==> src/rtl/load_store_unit_if.sv <==
// Request/response handshake to the core plus the RAM port-B data bus, bundled for the LSU.
// The slave modport is the LSU view. The master modport is the core/RAM side.
interface load_store_unit_if;
  logic        req_valid;
  logic        req_ready;
  logic        req_is_store;
  logic [2:0]  req_funct3;
  logic [31:0] req_addr;
  logic [31:0] req_wdata;
  logic [4:0]  req_rd;

  logic        resp_valid;
  logic [31:0] resp_rdata;
  logic [4:0]  resp_rd;
  logic [1:0]  resp_fault;

  logic [3:0]  mem_we;
  logic [31:0] mem_addr;
  logic [31:0] mem_din;
  logic        mem_isRequest;
  logic [31:0] mem_dout;
  logic        mem_requestDone;

  modport slave (
    input  req_valid, req_is_store, req_funct3, req_addr, req_wdata, req_rd,
    input  mem_dout, mem_requestDone,
    output req_ready, resp_valid, resp_rdata, resp_rd, resp_fault,
    output mem_we, mem_addr, mem_din, mem_isRequest
  );

  modport master (
    output req_valid, req_is_store, req_funct3, req_addr, req_wdata, req_rd,
    output mem_dout, mem_requestDone,
    input  req_ready, resp_valid, resp_rdata, resp_rd, resp_fault,
    input  mem_we, mem_addr, mem_din, mem_isRequest
  );
endinterface

==> src/rtl/load_store_unit.sv <==
// RV32I data-side load/store unit: legality/alignment check, RAM port-B request with byte
// enables and replicated store data, load extraction/extension, and a request timeout.
module load_store_unit #(
  parameter logic [15:0] TIMEOUT_CYCLES = 16'd255
) (
  input logic               clk,
  input logic               rst,
  load_store_unit_if.slave  bus
);
  typedef enum logic [1:0] {StIdle, StReq, StResp} state_e;

  state_e      state_q, state_d;
  logic [1:0]  a_q, a_d;
  logic [2:0]  f3_q, f3_d;
  logic        store_q, store_d;
  logic [4:0]  rd_q, rd_d;
  logic [15:0] cnt_q, cnt_d;
  logic        resp_valid_q, resp_valid_d;
  logic [31:0] resp_rdata_q, resp_rdata_d;
  logic [4:0]  resp_rd_q, resp_rd_d;
  logic [1:0]  resp_fault_q, resp_fault_d;
  logic        mem_req_q, mem_req_d;
  logic [3:0]  mem_we_q, mem_we_d;
  logic [31:0] mem_addr_q, mem_addr_d;
  logic [31:0] mem_din_q, mem_din_d;

  logic        accept, illegal, misaligned, timeout;
  logic [3:0]  lane_we;
  logic [31:0] lane_din, load_data;
  logic [7:0]  byte_sel;
  logic [15:0] half_sel;

  assign bus.req_ready = (state_q == StIdle) & ~rst;
  assign accept = bus.req_valid & bus.req_ready;
  assign timeout = (cnt_q == TIMEOUT_CYCLES - 16'd1);

  always_comb begin
    if (bus.req_is_store) begin
      illegal = bus.req_funct3[2] | (bus.req_funct3 == 3'b011);
    end else begin
      illegal = (bus.req_funct3 == 3'b011) | (bus.req_funct3 == 3'b110) |
                (bus.req_funct3 == 3'b111);
    end
    misaligned = ((bus.req_funct3[1:0] == 2'b01) & bus.req_addr[0]) |
                 ((bus.req_funct3[1:0] == 2'b10) & (bus.req_addr[1:0] != 2'b00));
  end

  always_comb begin
    lane_we  = 4'h0;
    lane_din = 32'h0;
    if (bus.req_is_store) begin
      case (bus.req_funct3[1:0])
        2'b00: begin
          lane_we  = 4'b0001 << bus.req_addr[1:0];
          lane_din = {4{bus.req_wdata[7:0]}};
        end
        2'b01: begin
          lane_we  = bus.req_addr[1] ? 4'b1100 : 4'b0011;
          lane_din = {2{bus.req_wdata[15:0]}};
        end
        default: begin
          lane_we  = 4'hF;
          lane_din = bus.req_wdata;
        end
      endcase
    end
  end

  // Lane selection uses the offset registered at accept, not the live request address.
  always_comb begin
    byte_sel = bus.mem_dout[{a_q, 3'b000} +: 8];
    half_sel = a_q[1] ? bus.mem_dout[31:16] : bus.mem_dout[15:0];
    case (f3_q)
      3'b000:  load_data = {{24{byte_sel[7]}}, byte_sel};
      3'b001:  load_data = {{16{half_sel[15]}}, half_sel};
      3'b100:  load_data = {24'h0, byte_sel};
      3'b101:  load_data = {16'h0, half_sel};
      default: load_data = bus.mem_dout;
    endcase
  end

  always_ff @(posedge clk) begin
    if (rst) begin
      state_q <= StIdle;
    end else begin
      state_q <= state_d;
    end
  end

  always_comb begin
    state_d = state_q;
    unique case (state_q)
      StIdle: if (accept) state_d = (illegal | misaligned) ? StResp : StReq;
      StReq:  if (bus.mem_requestDone | timeout) state_d = StResp;
      StResp: state_d = StIdle;
      default: state_d = StIdle;
    endcase
  end

  always_comb begin
    a_d          = a_q;
    f3_d         = f3_q;
    store_d      = store_q;
    rd_d         = rd_q;
    cnt_d        = cnt_q;
    resp_valid_d = 1'b0;
    resp_rdata_d = resp_rdata_q;
    resp_rd_d    = resp_rd_q;
    resp_fault_d = resp_fault_q;
    mem_req_d    = mem_req_q;
    mem_we_d     = mem_we_q;
    mem_addr_d   = mem_addr_q;
    mem_din_d    = mem_din_q;
    unique case (state_q)
      StIdle: begin
        if (accept) begin
          rd_d = bus.req_rd;
          if (illegal | misaligned) begin
            resp_valid_d = 1'b1;
            resp_rdata_d = 32'h0;
            resp_rd_d    = bus.req_rd;
            resp_fault_d = illegal ? 2'b11 : 2'b01;
          end else begin
            a_d        = bus.req_addr[1:0];
            f3_d       = bus.req_funct3;
            store_d    = bus.req_is_store;
            cnt_d      = 16'h0;
            mem_req_d  = 1'b1;
            mem_we_d   = lane_we;
            mem_din_d  = lane_din;
            mem_addr_d = {bus.req_addr[31:2], 2'b00};
          end
        end
      end
      StReq: begin
        if (bus.mem_requestDone) begin
          mem_req_d    = 1'b0;
          resp_valid_d = 1'b1;
          resp_rdata_d = store_q ? 32'h0 : load_data;
          resp_rd_d    = rd_q;
          resp_fault_d = 2'b00;
        end else if (timeout) begin
          mem_req_d    = 1'b0;
          resp_valid_d = 1'b1;
          resp_rdata_d = 32'h0;
          resp_rd_d    = rd_q;
          resp_fault_d = 2'b10;
        end else begin
          cnt_d = cnt_q + 16'd1;
        end
      end
      default: ;
    endcase
  end

  always_ff @(posedge clk) begin
    if (rst) begin
      a_q          <= 2'b00;
      f3_q         <= 3'b000;
      store_q      <= 1'b0;
      rd_q         <= 5'd0;
      cnt_q        <= 16'h0;
      resp_valid_q <= 1'b0;
      resp_rdata_q <= 32'h0;
      resp_rd_q    <= 5'd0;
      resp_fault_q <= 2'b00;
      mem_req_q    <= 1'b0;
      mem_we_q     <= 4'h0;
      mem_addr_q   <= 32'h0;
      mem_din_q    <= 32'h0;
    end else begin
      a_q          <= a_d;
      f3_q         <= f3_d;
      store_q      <= store_d;
      rd_q         <= rd_d;
      cnt_q        <= cnt_d;
      resp_valid_q <= resp_valid_d;
      resp_rdata_q <= resp_rdata_d;
      resp_rd_q    <= resp_rd_d;
      resp_fault_q <= resp_fault_d;
      mem_req_q    <= mem_req_d;
      mem_we_q     <= mem_we_d;
      mem_addr_q   <= mem_addr_d;
      mem_din_q    <= mem_din_d;
    end
  end

  assign bus.resp_valid    = resp_valid_q;
  assign bus.resp_rdata    = resp_rdata_q;
  assign bus.resp_rd       = resp_rd_q;
  assign bus.resp_fault    = resp_fault_q;
  assign bus.mem_isRequest = mem_req_q;
  assign bus.mem_we        = mem_we_q;
  assign bus.mem_addr      = mem_addr_q;
  assign bus.mem_din       = mem_din_q;
endmodule

==> src/flat_wrapper.sv <==
// flat-port wrapper written by rule: the top's interface ports become plain ports
module load_store_unit_flat 
#(
  parameter logic [15:0] TIMEOUT_CYCLES = 16'd255
)
  (clk, rst, bus_req_valid, bus_req_is_store, bus_req_funct3, bus_req_addr, bus_req_wdata, bus_req_rd, bus_mem_dout, bus_mem_requestDone, bus_req_ready, bus_resp_valid, bus_resp_rdata, bus_resp_rd, bus_resp_fault, bus_mem_we, bus_mem_addr, bus_mem_din, bus_mem_isRequest);
  load_store_unit_if bus_i ();
  input logic clk;
  input logic rst;
  input wire logic [$bits(bus_i.req_valid)-1:0] bus_req_valid;
  input wire logic [$bits(bus_i.req_is_store)-1:0] bus_req_is_store;
  input wire logic [$bits(bus_i.req_funct3)-1:0] bus_req_funct3;
  input wire logic [$bits(bus_i.req_addr)-1:0] bus_req_addr;
  input wire logic [$bits(bus_i.req_wdata)-1:0] bus_req_wdata;
  input wire logic [$bits(bus_i.req_rd)-1:0] bus_req_rd;
  input wire logic [$bits(bus_i.mem_dout)-1:0] bus_mem_dout;
  input wire logic [$bits(bus_i.mem_requestDone)-1:0] bus_mem_requestDone;
  output wire logic [$bits(bus_i.req_ready)-1:0] bus_req_ready;
  output wire logic [$bits(bus_i.resp_valid)-1:0] bus_resp_valid;
  output wire logic [$bits(bus_i.resp_rdata)-1:0] bus_resp_rdata;
  output wire logic [$bits(bus_i.resp_rd)-1:0] bus_resp_rd;
  output wire logic [$bits(bus_i.resp_fault)-1:0] bus_resp_fault;
  output wire logic [$bits(bus_i.mem_we)-1:0] bus_mem_we;
  output wire logic [$bits(bus_i.mem_addr)-1:0] bus_mem_addr;
  output wire logic [$bits(bus_i.mem_din)-1:0] bus_mem_din;
  output wire logic [$bits(bus_i.mem_isRequest)-1:0] bus_mem_isRequest;
  assign bus_i.req_valid = bus_req_valid;
  assign bus_i.req_is_store = bus_req_is_store;
  assign bus_i.req_funct3 = bus_req_funct3;
  assign bus_i.req_addr = bus_req_addr;
  assign bus_i.req_wdata = bus_req_wdata;
  assign bus_i.req_rd = bus_req_rd;
  assign bus_i.mem_dout = bus_mem_dout;
  assign bus_i.mem_requestDone = bus_mem_requestDone;
  assign bus_req_ready = bus_i.req_ready;
  assign bus_resp_valid = bus_i.resp_valid;
  assign bus_resp_rdata = bus_i.resp_rdata;
  assign bus_resp_rd = bus_i.resp_rd;
  assign bus_resp_fault = bus_i.resp_fault;
  assign bus_mem_we = bus_i.mem_we;
  assign bus_mem_addr = bus_i.mem_addr;
  assign bus_mem_din = bus_i.mem_din;
  assign bus_mem_isRequest = bus_i.mem_isRequest;
  load_store_unit #(.TIMEOUT_CYCLES(TIMEOUT_CYCLES)) u_core (.clk(clk), .rst(rst), .bus(bus_i));
endmodule
==> config.mk <==
export PLATFORM = asap7
export DESIGN_NAME = load_store_unit_flat
export DESIGN_NICKNAME = d
export VERILOG_FILES = /design/src/rtl/load_store_unit_if.sv /design/src/rtl/load_store_unit.sv /design/src/flat_wrapper.sv
export SDC_FILE = /design/constraint.sdc
export NUM_CORES = 1
export LEC_CHECK = 0
export ABC_AREA = 1
export BUFFER_PORTS_ARGS = -buffer_cell BUFx2_ASAP7_75t_R
export CAP_MARGIN = 20
export CORE_MARGIN = 0.5
export CORE_UTILIZATION = 40
export CORNER = BC
export CTS_CLUSTER_DIAMETER = 40
export DETAILED_ROUTE_END_ITERATION = 12
export PLACE_DENSITY = 0.68
export SLEW_MARGIN = 10
export SYNTH_ARGS = -nofsm -noshare
export SYNTH_HDL_FRONTEND = slang
export SYNTH_SLANG_ARGS = --single-unit
==> constraint.sdc <==
# times in ps, capacitances in fF
create_clock -name clk -period 275 [get_ports clk]
set_input_delay 13.75 -clock clk [delete_from_list [all_inputs] [get_ports clk]]
set_output_delay 13.75 -clock clk [all_outputs]
set_load 2 [all_outputs]
---- Word-level counts from Yosys, hierarchy flattened ----
Index checks and enable logic that the tools add are counted.
operators by class
  multipliers ............................. 0
  div/mod/pow operators ................... 0
  equality and inequality tests ........... 17
  magnitude comparators ................... 0
  reductions and logical operators ........ 11
  mux-type cells .......................... 44
  $add $sub $neg .......................... 1
  shift-type cells ........................ 2
  bitwise operators ....................... 12
operators with widths
  cell                     number
  $mux W32                 6
  $pmux W32 S2             2
  $pmux W32 S4             1
  $mux W16                 5
  $pmux W16 S2             1
  $shiftx A32 B6 Y8        1
  $mux W5                  4
  $add A16 B1 Y16 const B  1
  $eq A16 B8 Y1 const B    1
  $mux W2                  8
  $eq A3 B3 Y1 const B     4
  $pmux W5 S2              1
  $mux W1                  9
  $mux W4                  2
  $ne A2 B2 Y1 const B     4
  $pmux W2 S2              2
  $pmux W4 S2              1
  $reduce_and A4 Y1        2
  $or A1 B1 Y1             6
  $reduce_and A5 Y1        1
  $and A1 B1 Y1            4
  $eq A2 B1 Y1 const B     2
  $logic_not A2 Y1         2
  $ne A2 B1 Y1 const B     2
  11 further kinds         15
word-level totals
  output and inout bits ................... 110
  register bits ........................... 136
  logic and storage cells ................. 101
  ROM bits ................................ 0
  memories ................................ 0
  bits in latches ......................... 0
  input bits .............................. 109
  bits in writable memories ............... 0

---- Logic depth before layout (Yosys ltp) ----
Gate-level depths: netlist (run 1).
  depth after elaboration ................. 8
  gate-level depth with buffers ........... 10
  depth with buffers taken out ............ 8

---- Worst setup path before layout (run 1) ----
OpenSTA, ideal clock, no wires.
  kind .................................... reg2reg
  start point ............................. register u_core.state_q[0]
  end point ............................... register u_core.cnt_q[9]
  slack ................................... 69.1 ps
  clock period less this slack ............ 205.9 ps
  data required time ...................... 260.3 ps
  stages on the path, launching flop included .. 8
  library setup time ...................... 14.7 ps
  arrival ................................. 191.2 ps
  buffers on the path ..................... 1
  cells stage by stage .................... DFFHQNx1 > INVx1 > AND2x2 > INVx1 > OAI21x1 > BUFx6f > NAND2x1 > AOI21x1
between the ends
  cells in the longest elaborated chain, start to end .. 5
  elaborated cells on any way between the ends .. 11
  classes of those cells .................. eq/ne: 5; mux: 1; bitwise: 2; reduce/logical: 3
ends and longest elaborated chain
  what                                RTL line                                       source
  from (decl)                         load_store_unit.sv:12                          state_e state_q, state_d;
  from (signal assigned)              load_store_unit.sv:84                          state_q <= StIdle;
  from (signal assigned)              load_store_unit.sv:86                          state_q <= state_d;
  $logic_not A2 Y1                    load_store_unit.sv:33, load_store_unit.sv:114
  $and A1 B1 Y1                       load_store_unit.sv:33                          assign bus.req_ready = (state_q == StIdle) & ~rst;
  $and A1 B1 Y1                       load_store_unit.sv:34                          assign accept = bus.req_valid & bus.req_ready;
  $ne A2 B1 Y1 (no source line)       --
  $reduce_and A5 Y1 (no source line)  --
  to (signal assigned)                load_store_unit.sv:176                         cnt_q <= cnt_d;
  to (decl)                           load_store_unit.sv:17                          logic [15:0] cnt_q, cnt_d;
Several ways; a longest one is shown, not always the timed one.
A chain may end at the register's enable or synchronous reset.

---- Worst setup path after layout (run 1) ----
  start point ............................. register u_core.state_q[0]
  end point ............................... register u_core.resp_rdata_q[2] (netlist: u_core.bus.resp_rdata[2])
between the ends
  cells in the longest elaborated chain, start to end .. 5
  elaborated cells on any way between the ends .. 10
  classes of those cells .................. eq/ne: 4; mux: 1; bitwise: 2; reduce/logical: 3
ends and longest elaborated chain
  what                                RTL line                                       source
  $logic_not A2 Y1                    load_store_unit.sv:33, load_store_unit.sv:114
  $and A1 B1 Y1                       load_store_unit.sv:33
  $and A1 B1 Y1                       load_store_unit.sv:34
  $ne A2 B1 Y1 (no source line)       --
  $reduce_and A4 Y1 (no source line)  --
  to (signal assigned)                load_store_unit.sv:178                         resp_rdata_q <= resp_rdata_d;
  to (decl)                           load_store_unit.sv:19                          logic [31:0] resp_rdata_q, resp_rdata_d;
Several ways; a longest one is shown, not always the timed one.

==> out/summary.txt, run 1 <==
outcome = finished, final reports clean
max incr delay on CP = 62 ps
R2R depth = 8
CP Buf/Inv Count = 4
XOR/XNOR share of the synthesized area = 0.6985%
Root Driver = BUFx4
Max Cap Violations = 0
chip height = 17.94 um
RSZ-0062 raised after global routing = no
Reg clk slew, reported paths = 17 ps
Slew Limit Headroom = 53.83%
most instantiated cells after synthesis = 175 x NAND2x1, 169 x INVx1, 136 x DFFHQNx1
count leader, synth = NAND2x1
worst reg2reg path startpoint = u_core.state_q[0]
via count = 10052
hold buffer count at CTS = 266
DR pass1 iterations = 4
PD cells = 12330 nW/um2
final hold vios = 0
Crit Path Category = reg -> reg
post-synthesis simple-gate area fraction = 25.23%
CTS Buf Count = 17
Crit path required time = 331 ps
wl on M2 = 1034 um
Stages on worst setup path = 8
Post-CTS Resized = 0
detailed placement HPWL = 1888 um
DRT antenna net count = 0
largest net degree at the start of global routing = 45
CORE AREA = 282.0 um2
DRT iter0 DRCs = 121
Starting Density = 40.71%
Yosys reg bits = 136
Die ar. = 321.9 um2
synthesized area per cell = 0.1157 um2
Static Leak = 103.2 nW
Worst Hold Path EP = u_core.bus.mem_din[6]
Reg power frac = 39.7%
clock skew = 6.550 ps
Setup TNS = 0 ps
fmax = 3920 MHz
routed length per placed instance = 1.795 um
NumNets Final = 1591
Worst path slowest cell = AND3x1
clock net sink count = 136
via density per instance = 6.209
Layout area overhead = 38.57%
clk buf depth = 2
Slew @ Worst Pin = 147.7 ps
share of the synthesized area in the top cell type = 34.54%
Max VDD drop = 4660 uV
crit path launch = u_core.state_q[0]
Min-Delay Path Class = in -> reg
H-tree Lvls = 4
final worst-path cycle share = 92.77%
Setup crit start kind = register
Routed WL = 2906 um
Primary FF master, synth = DFFHQNx1
CP cell instances = INVx1 > AND2x2 > AND3x1 > BUFx3 > OAI21x1 > BUFx2 > AOI21x1 > BUFx2
complex-gate fraction of the synthesized area = 28.78%
num rows = 62
Horiz. Die Dim = 17.94 um
Post-Syn Area = 114.8 um2
Post-CTS Setup Bufs = 0
Ports = 219
ys async rst share = 0%
first-pass GRT wire length = 4597 um
# DRC = 0
antenna cells = 0
Clk pwr share = 42.1%
GRT overflow = 0
Worst R2R Setup Slack = 20 ps
cell mode on critical path = BUFx2
R2R Path End = u_core.bus.resp_rdata[2]
Synth cell types = 27
fraction of the mapped netlist area in adder cells = 0%
crit end category = register
CTS tree = done
largest area contributor in the netlist = DFFHQNx1
RePlAce Congestion = 0.5427
hold path depth = 6
WL M4 = 274 um
Comb pwr share = 18.2%
register area share after synthesis = 34.54%
Max FO, Critical Path = 16
vias in the first global route = 9801
# setup viols final = 0
max-slew violations = 0
worst skew pair latency = 65 ps
largest family of logic cells by synthesized area = compound AO/OA/AOI/OAI gates
Final min period = 255.1 ps
ranking of synthesized cells by area = DFFHQNx1 35%, NAND2x1 13%, AOI21x1 9.6%, OA21x2 8.8%, INVx1 6.4%
CP top delay family = simple AND/OR/NAND/NOR gates
Gate Count Post-Synth = 992
WHS = 1.458 ps
Warnings, synthesis = 1
CP Data Arrival Time = 311 ps
Psw = 572.6 uW
Int Pwr = 1.389 mW
Sw Ratio = 29.18%
Port Buf Inserts = 216
gr usage total = 11.07%
fraction of layout instances using a drive strength above 1 = 47.49%
M3 WL = 1502 um
Worst Min Path Start = bus_req_wdata[6]
==> state kept, by name (all words and copies together), names as in the netlist, 2 cells and up <==
register,flops
u_core.bus.mem_addr,30
u_core.state_q,2
u_core.bus.resp_fault,2
u_core.a_q,2
u_core.bus.mem_we,4
u_core.bus.mem_din,32
u_core.bus.resp_rd,5
u_core.cnt_q,16
u_core.rd_q,5
u_core.bus.resp_rdata,32
u_core.f3_q,3
==> placed cells by master, fill, tap and decap left out, drive strengths merged, types with 6 or more instances in the layout <==
master	count
OA21	99
BUF	549
NAND3	6
AO22	7
AOI21	94
AND3	12
DFFHQN	136
OAI21	61
AO21	32
AND2	35
NAND2	179
NOR2	85
INV	180
==> through the flow <==
stage               cells  area [um2]  worst slack, ps  power (mW)  utilization, %
finish               1619       159.1            19.90       1.962           56.41
global route         1619       159.1            8.773       2.008           56.41
CTS                  1591       157.0            21.94       1.956           55.68
detailed placement   1293       131.4            36.64       1.072           46.59
global placement     1292       131.2            38.80       1.072           46.54
floorplan             993       114.8            69.07      0.9988               -
==> routing by layer <==
| metal | share of wire (%) | global-route usage, % | vias to the layer above |
|---|---|---|---|
| M7 | 0 | 0 | - |
| M3 | 52 | 23.72 | 604 |
| M2 | 36 | 23.12 | 5233 |
| M6 | 0 | 0 | 0 |
| M1 | - | - | 4068 |
| M5 | 3.2 | 3.089 | 0 |
| M4 | 9.4 | 3.778 | 147 |
==> worst max path at each step <==
stage / endpoint / slack (ps)
6_report: u_core.bus.resp_rdata[2] / 20
5_1_grt: u_core.bus.resp_rdata[2] / 9
4_1_cts: u_core.bus.resp_rdata[2] / 22
3_5_place_dp: u_core.bus.mem_din[25] / 37
3_3_place_gp: u_core.bus.mem_din[25] / 39
2_1_floorplan: u_core.cnt_q[9] / 69
==> worst reg2reg max path, delay by kind of cell (launching register included) <==
| family | cells | stage delay, ps |
|---|---|---|
| compound gates | 2 | 18 |
| flops | 1 | 44 |
| simple gates | 2 | 94 |
| buf+inv | 4 | 93 |
==> kinds of logic after synthesis <==
kind of cell,after synthesis
xor gates and xnor gates,5
other,1
and+or+nand+nor,319
AOI/OAI and AO/OA,300
DFF,136
buffers and inverters,231
==> layout make-up <==
type | instances | area (um2)
Fill cell | 1411 | 123.0
Multi-Input combinational cell | 624 | 62.81
Sequential cell | 136 | 39.66
Timing Repair Buffer | 530 | 39.12
Inverter | 171 | 7.538
Clock buffer | 19 | 3.922
Tap cell | 124 | 3.616
Clock inverter | 13 | 2.333
Tie cell | 2 | 0.08748
==> power by group through the flow <==
stage / Clock [mW] / Combinational (mW) / Sequential, mW
after global routing: 0.857 / 0.372 / 0.779
after floorplan: 0 / 0.197 / 0.802
after global placement: 0 / 0.269 / 0.803
after CTS: 0.832 / 0.345 / 0.779
final: 0.826 / 0.358 / 0.779
after detailed placement: 0 / 0.269 / 0.803
Note: power is estimated with default switching activity, not from simulation.
==> inputs of run 2 (changes only) <==
--- a/config.mk
+++ b/config.mk
@@ -9,11 +9,11 @@
 export BUFFER_PORTS_ARGS = -buffer_cell BUFx2_ASAP7_75t_R
 export CAP_MARGIN = 20
 export CORE_MARGIN = 0.5
-export CORE_UTILIZATION = 40
+export CORE_UTILIZATION = 44
 export CORNER = BC
 export CTS_CLUSTER_DIAMETER = 40
 export DETAILED_ROUTE_END_ITERATION = 12
-export PLACE_DENSITY = 0.68
+export PLACE_DENSITY = 0.73
 export SLEW_MARGIN = 10
 export SYNTH_ARGS = -nofsm -noshare
 export SYNTH_HDL_FRONTEND = slang
==> out/summary.txt, run 2 (same netlist as run 1, synthesis figures left out) <==
outcome = finished, final reports clean
Crit Path Category = reg -> reg
worst skew pair latency = 62 ps
Die ar. = 294.2 um2
Layout area overhead = 37.31%
Ports = 219
commonest non-fill, non-tap cell in the layout = BUFx2
worst reg2reg path startpoint = u_core.state_q[1]
CORE AREA = 256.3 um2
final hold vios = 0
via density per instance = 6.122
Worst Hold Path EP = u_core.bus.mem_addr[26]
fraction of layout instances using a drive strength above 1 = 46.92%
# fillers = 1329
Worst R2R Setup Slack = 11 ps
Post-CTS Resized = 0
vias in the first global route = 9656
largest net degree at the start of global routing = 69
num rows = 59
clock skew = 4.023 ps
routed length per placed instance = 1.769 um
Slew @ Worst Pin = 166.8 ps
GRT overflow = 0
Cell Area, Placed = 131.5 um2
PD cells = 12210 nW/um2
hold path depth = 5
Max FO, Critical Path = 68
R2R depth = 8
DR pass1 iterations = 4
Crit path required time = 328 ps
Root Driver = BUFx4
Final min period = 264.4 ps
Reg clk slew, reported paths = 13 ps
crit end category = register
detailed placement HPWL = 1843 um
CTS tree = done
R2R Path End = u_core.bus.mem_addr[20]
Starting Density = 44.78%
max-slew violations = 0
CP Data Arrival Time = 317 ps
DRT iter0 DRCs = 105
Min-Delay Path Class = in -> reg
register area = 39.66 um2
Setup TNS = 0 ps
Worst Min Path Start = bus_req_addr[26]
clock net sink count = 136
Max VDD drop = 4969 uV
H-tree Lvls = 4
gr usage total = 11.75%
RSZ-0062 raised after global routing = no
post-route cell area = 157.6 um2
via count = 9777
commonest cells after routing, fill and taps aside = 495 x BUFx2, 175 x NAND2x1, 169 x INVx1
Static Leak = 102.8 nW
clk buf depth = 2
Max Cap Violations = 0
Horiz. Die Dim = 17.15 um
Slew Limit Headroom = 47.89%
Port Buf Inserts = 216
DRT antenna net count = 0
# setup viols final = 0
NumNets Final = 1575
Pwr Total = 1.925 mW
Setup crit start kind = register
chip height = 17.15 um
CTS Buf Count = 17
first-pass GRT wire length = 4545 um
# DRC = 0
antenna cells = 0
Routed WL = 2825 um
area of the multi-input gates = 62.81 um2
final worst-path cycle share = 96.13%
fmax = 3783 MHz
RePlAce Congestion = 0.5639
==> run 2: stage by stage <==
stage	instances	utilization, %	setup slack (ps)	hold slack (ps)
after CTS	1581	61.04	21.85	-0.4121
after floorplan	993	-	69.07	17.33
after global routing	1597	61.49	8.906	0.2241
after global placement	1284	51.18	40.47	30.81
after detailed placement	1285	51.28	38.34	30.90
final	1597	61.49	10.63	2.536
==> run 2: worst max-delay path by stage <==
stage / start / endpoint / slack [ps] / depth (start not counted)
4_1_cts: u_core.state_q[0] / u_core.bus.resp_rdata[1] / 22 / 8
3_3_place_gp: bus_req_funct3[1] / u_core.bus.mem_din[28] / 40 / 8
5_1_grt: u_core.state_q[1] / u_core.f3_q[2] / 9 / 8
6_report: u_core.state_q[1] / u_core.bus.mem_addr[20] / 11 / 8
3_5_place_dp: bus_req_funct3[1] / u_core.bus.mem_din[28] / 38 / 8
2_1_floorplan: u_core.state_q[0] / u_core.cnt_q[9] / 69 / 7
==> run 2: timing repair <==
action                    in CTS  in global routing
hold buffers                 264                 16
hold endpoints to repair     118                 16
setup buffers                  0                  0
==> run 2: layer usage <==
| metal | vias up | wire length [um] | track usage (%) |
|---|---|---|---|
| M4 | 132 | 277 | 4.412 |
| M7 | - | 0 | 0 |
| M3 | 558 | 1412 | 24.22 |
| M2 | 5049 | 1035 | 25.33 |
| M1 | 4036 | - | - |
| M5 | 2 | 100 | 3.284 |
| M6 | 0 | 0 | 0 |
==> run 2: final cells by class <==
class / instances / share of cell area (%)
clock buffers: 19 / 2.432
clock inverters: 13 / 1.230
inverters: 171 / 4.782
multi-input cells: 624 / 39.84
flip-flops and latches: 136 / 25.16
well taps: 118 / 2.183
tie cells: 2 / 0.05549
repair buffers: 514 / 24.32
==> run 2: critical path: stages (launching register included) <==
cell and delay, ps:
DFFHQNx1 54, NAND2x2 16, NOR2x2 11, NAND2x2 20, INVx3 15, NAND2x2 15
BUFx6f 27, OA21x2 33, BUFx2 14
==> run 2: power breakdown <==
part           internal (mW)  switching [mW]  leakage [nW]
clock network          0.428           0.365          4.71
logic                  0.172           0.182          75.7
registers              0.773         0.00637          22.4
total                   1.37           0.553           103
==> inputs of run 3 (changes only) <==
--- a/config.mk
+++ b/config.mk
@@ -6,14 +6,14 @@
 export NUM_CORES = 1
 export LEC_CHECK = 0
 export ABC_AREA = 1
-export BUFFER_PORTS_ARGS = -buffer_cell BUFx2_ASAP7_75t_R
 export CAP_MARGIN = 20
 export CORE_MARGIN = 0.5
 export CORE_UTILIZATION = 44
 export CORNER = BC
 export CTS_CLUSTER_DIAMETER = 40
 export DETAILED_ROUTE_END_ITERATION = 12
-export PLACE_DENSITY = 0.73
+export DONT_BUFFER_PORTS = 1
+export PLACE_DENSITY = 0.65
 export SLEW_MARGIN = 10
 export SYNTH_ARGS = -nofsm -noshare
 export SYNTH_HDL_FRONTEND = slang
==> constraint.sdc (replaced) <==
# times in ps, capacitances in fF
create_clock -name clk -period 270 [get_ports clk]
set_input_delay 13.5 -clock clk [delete_from_list [all_inputs] [get_ports clk]]
set_output_delay 13.5 -clock clk [all_outputs]
set_load 2 [all_outputs]
==> out/summary.txt, run 3 (same netlist as run 1, synthesis figures left out) <==
Starting Density = 44.78%
largest net degree at the start of global routing = 84
final hold vios = 0
worst reg2reg path startpoint = u_core.state_q[1]
# setup viols final = 0
routed length per placed instance = 1.828 um
RSZ-0062 raised after global routing = no
RePlAce Congestion = 0.5610
Final min period = 250.1 ps
DRT antenna net count = 0
Layout area overhead = 33.78%
# DRC = 0
Slew @ Worst Pin = 231.5 ps
Setup WS pre-CTS = 26.26 ps
Routed WL = 2802 um
Worst Min Path Start = bus_req_wdata[1]
Setup crit start kind = register
CP Data Arrival Time = 308 ps
first-pass GRT wire length = 4104 um
vias in the first global route = 8317
CTS Buf Count = 17
max-slew violations = 0
crit end category = register
gr usage total = 10.71%
NumNets Final = 1511
clk buf depth = 2
CORE AREA = 256.3 um2
wl on M2 = 1016 um
Max Cap Violations = 0
DR pass1 iterations = 4
Port Buf Inserts = 0
post-route cell area = 153.6 um2
CTS tree = done
grt M4 use = 4.543%
num rows = 59
Root Driver = BUFx4
# placed instances = 1067
Min-Delay Path Class = in -> reg
Pwr Total = 1.985 mW
Max VDD drop = 5095 uV
chip height = 17.15 um
final setup margin = 19.93 ps
DRT iter0 DRCs = 148
commonest non-fill, non-tap cell in the layout = BUFx2
Post-CTS Setup Bufs = 0
GR Layer Usage M3 = 20.97%
antenna cells = 0
via density per instance = 6.299
final worst-path cycle share = 92.62%
PD cells = 12920 nW/um2
Max FO, Critical Path = 33
detailed placement HPWL = 1734 um
Die ar. = 294.2 um2
Cell Area, Placed = 115.2 um2
GR Layer Usage M2 = 24.00%
M3 WL = 1400 um
worst skew pair latency = 62 ps
GRT busiest layer = M2
Ports = 219
outcome = finished, final reports clean
fraction of layout instances using a drive strength above 1 = 44.52%
Reg clk slew, reported paths = 13 ps
Slew Limit Headroom = 27.67%
H-tree Lvls = 4
GRT overflow = 0
WL M4 = 288 um
Crit Path Category = reg -> reg
Horiz. Die Dim = 17.15 um
Setup TNS = 0 ps
commonest cells after routing, fill and taps aside = 434 x BUFx2, 175 x NAND2x1, 169 x INVx1
Crit path required time = 328 ps
fmax = 3999 MHz
Static Leak = 101.8 nW
Post-Layout Cell Count = 1533
via count = 9657
clock net sink count = 136
crit path launch = u_core.state_q[1]
clock skew = 4.103 ps
-- run 3: cell count changes in the layout (fill, tap and decap cells not counted) --
cell / change
CKINVDCx6p67: +3
INVx3: -3
INVx6: -1
BUFx12f: -1
INVx8: -1
BUFx6f: -2
INVx4: +1
BUFx8: +1
CKINVDCx5p33: -1
BUFx2: -61
BUFx24: +1
-- run 3: worst paths after layout --
| kind | end | slack, ps | cells after the start |
|---|---|---|---|
| worst min-delay path | u_core.bus.mem_din[1] | 2 | 5 |
| worst max-delay path | u_core.bus.mem_din[25] | 20 | 10 |
| worst max register to register | u_core.bus.mem_din[25] | 20 | 10 |
| worst min register to register | u_core.cnt_q[9] | 44 | 1 |
-- run 3: critical path, cell delays in order, from the launching register on --
cell	delay, ps
DFFHQNx1	54
NAND2x2	16
NOR2x2	14
NAND2x2	20
NOR3x2	21
NAND2x2	16
INVx4	23
NAND2x1	22
BUFx2	17
AOI21x1	6
BUFx2	18
-- run 3: metrics by stage --
stage | util (%) | hold slack (ps)
after floorplan | - | 17.08
after global placement | 44.89 | 13.51
after detailed placement | 44.95 | 14.01
after CTS | 53.85 | -35.53
after global routing | 59.91 | 0.3784
final | 59.91 | 1.611
-- run 3: cell type report --
class                   instances  area, um2
fillers                      1348      102.8
multi-input cells             624      62.81
flip-flops and latches        136      39.66
repair buffers                450      33.43
inverters                     171      7.552
clock buffers                  21      4.345
well taps                     118      3.441
clock inverters                11      2.260
tie cells                       2    0.08748
-- run 3: report_power, final --
part	internal [mW]	switching [mW]
sequential	0.787	0.00719
clock	0.488	0.370
combinational	0.158	0.176
-- run 3: metal layers --
| layer | vias to the layer above | part of all wire, % |
|---|---|---|
| M7 | - | 0 |
| M6 | 0 | 0 |
| M5 | 0 | 3.5 |
| M4 | 141 | 10 |
| M3 | 618 | 50 |
| M2 | 4989 | 36 |
| M1 | 3909 | - |
-- run 3: timing repair --
item / CTS / global route
endpoints found under the setup margin: 0 / 10
hold buffers: 221 / 213
hold endpoints to repair: 135 / 83
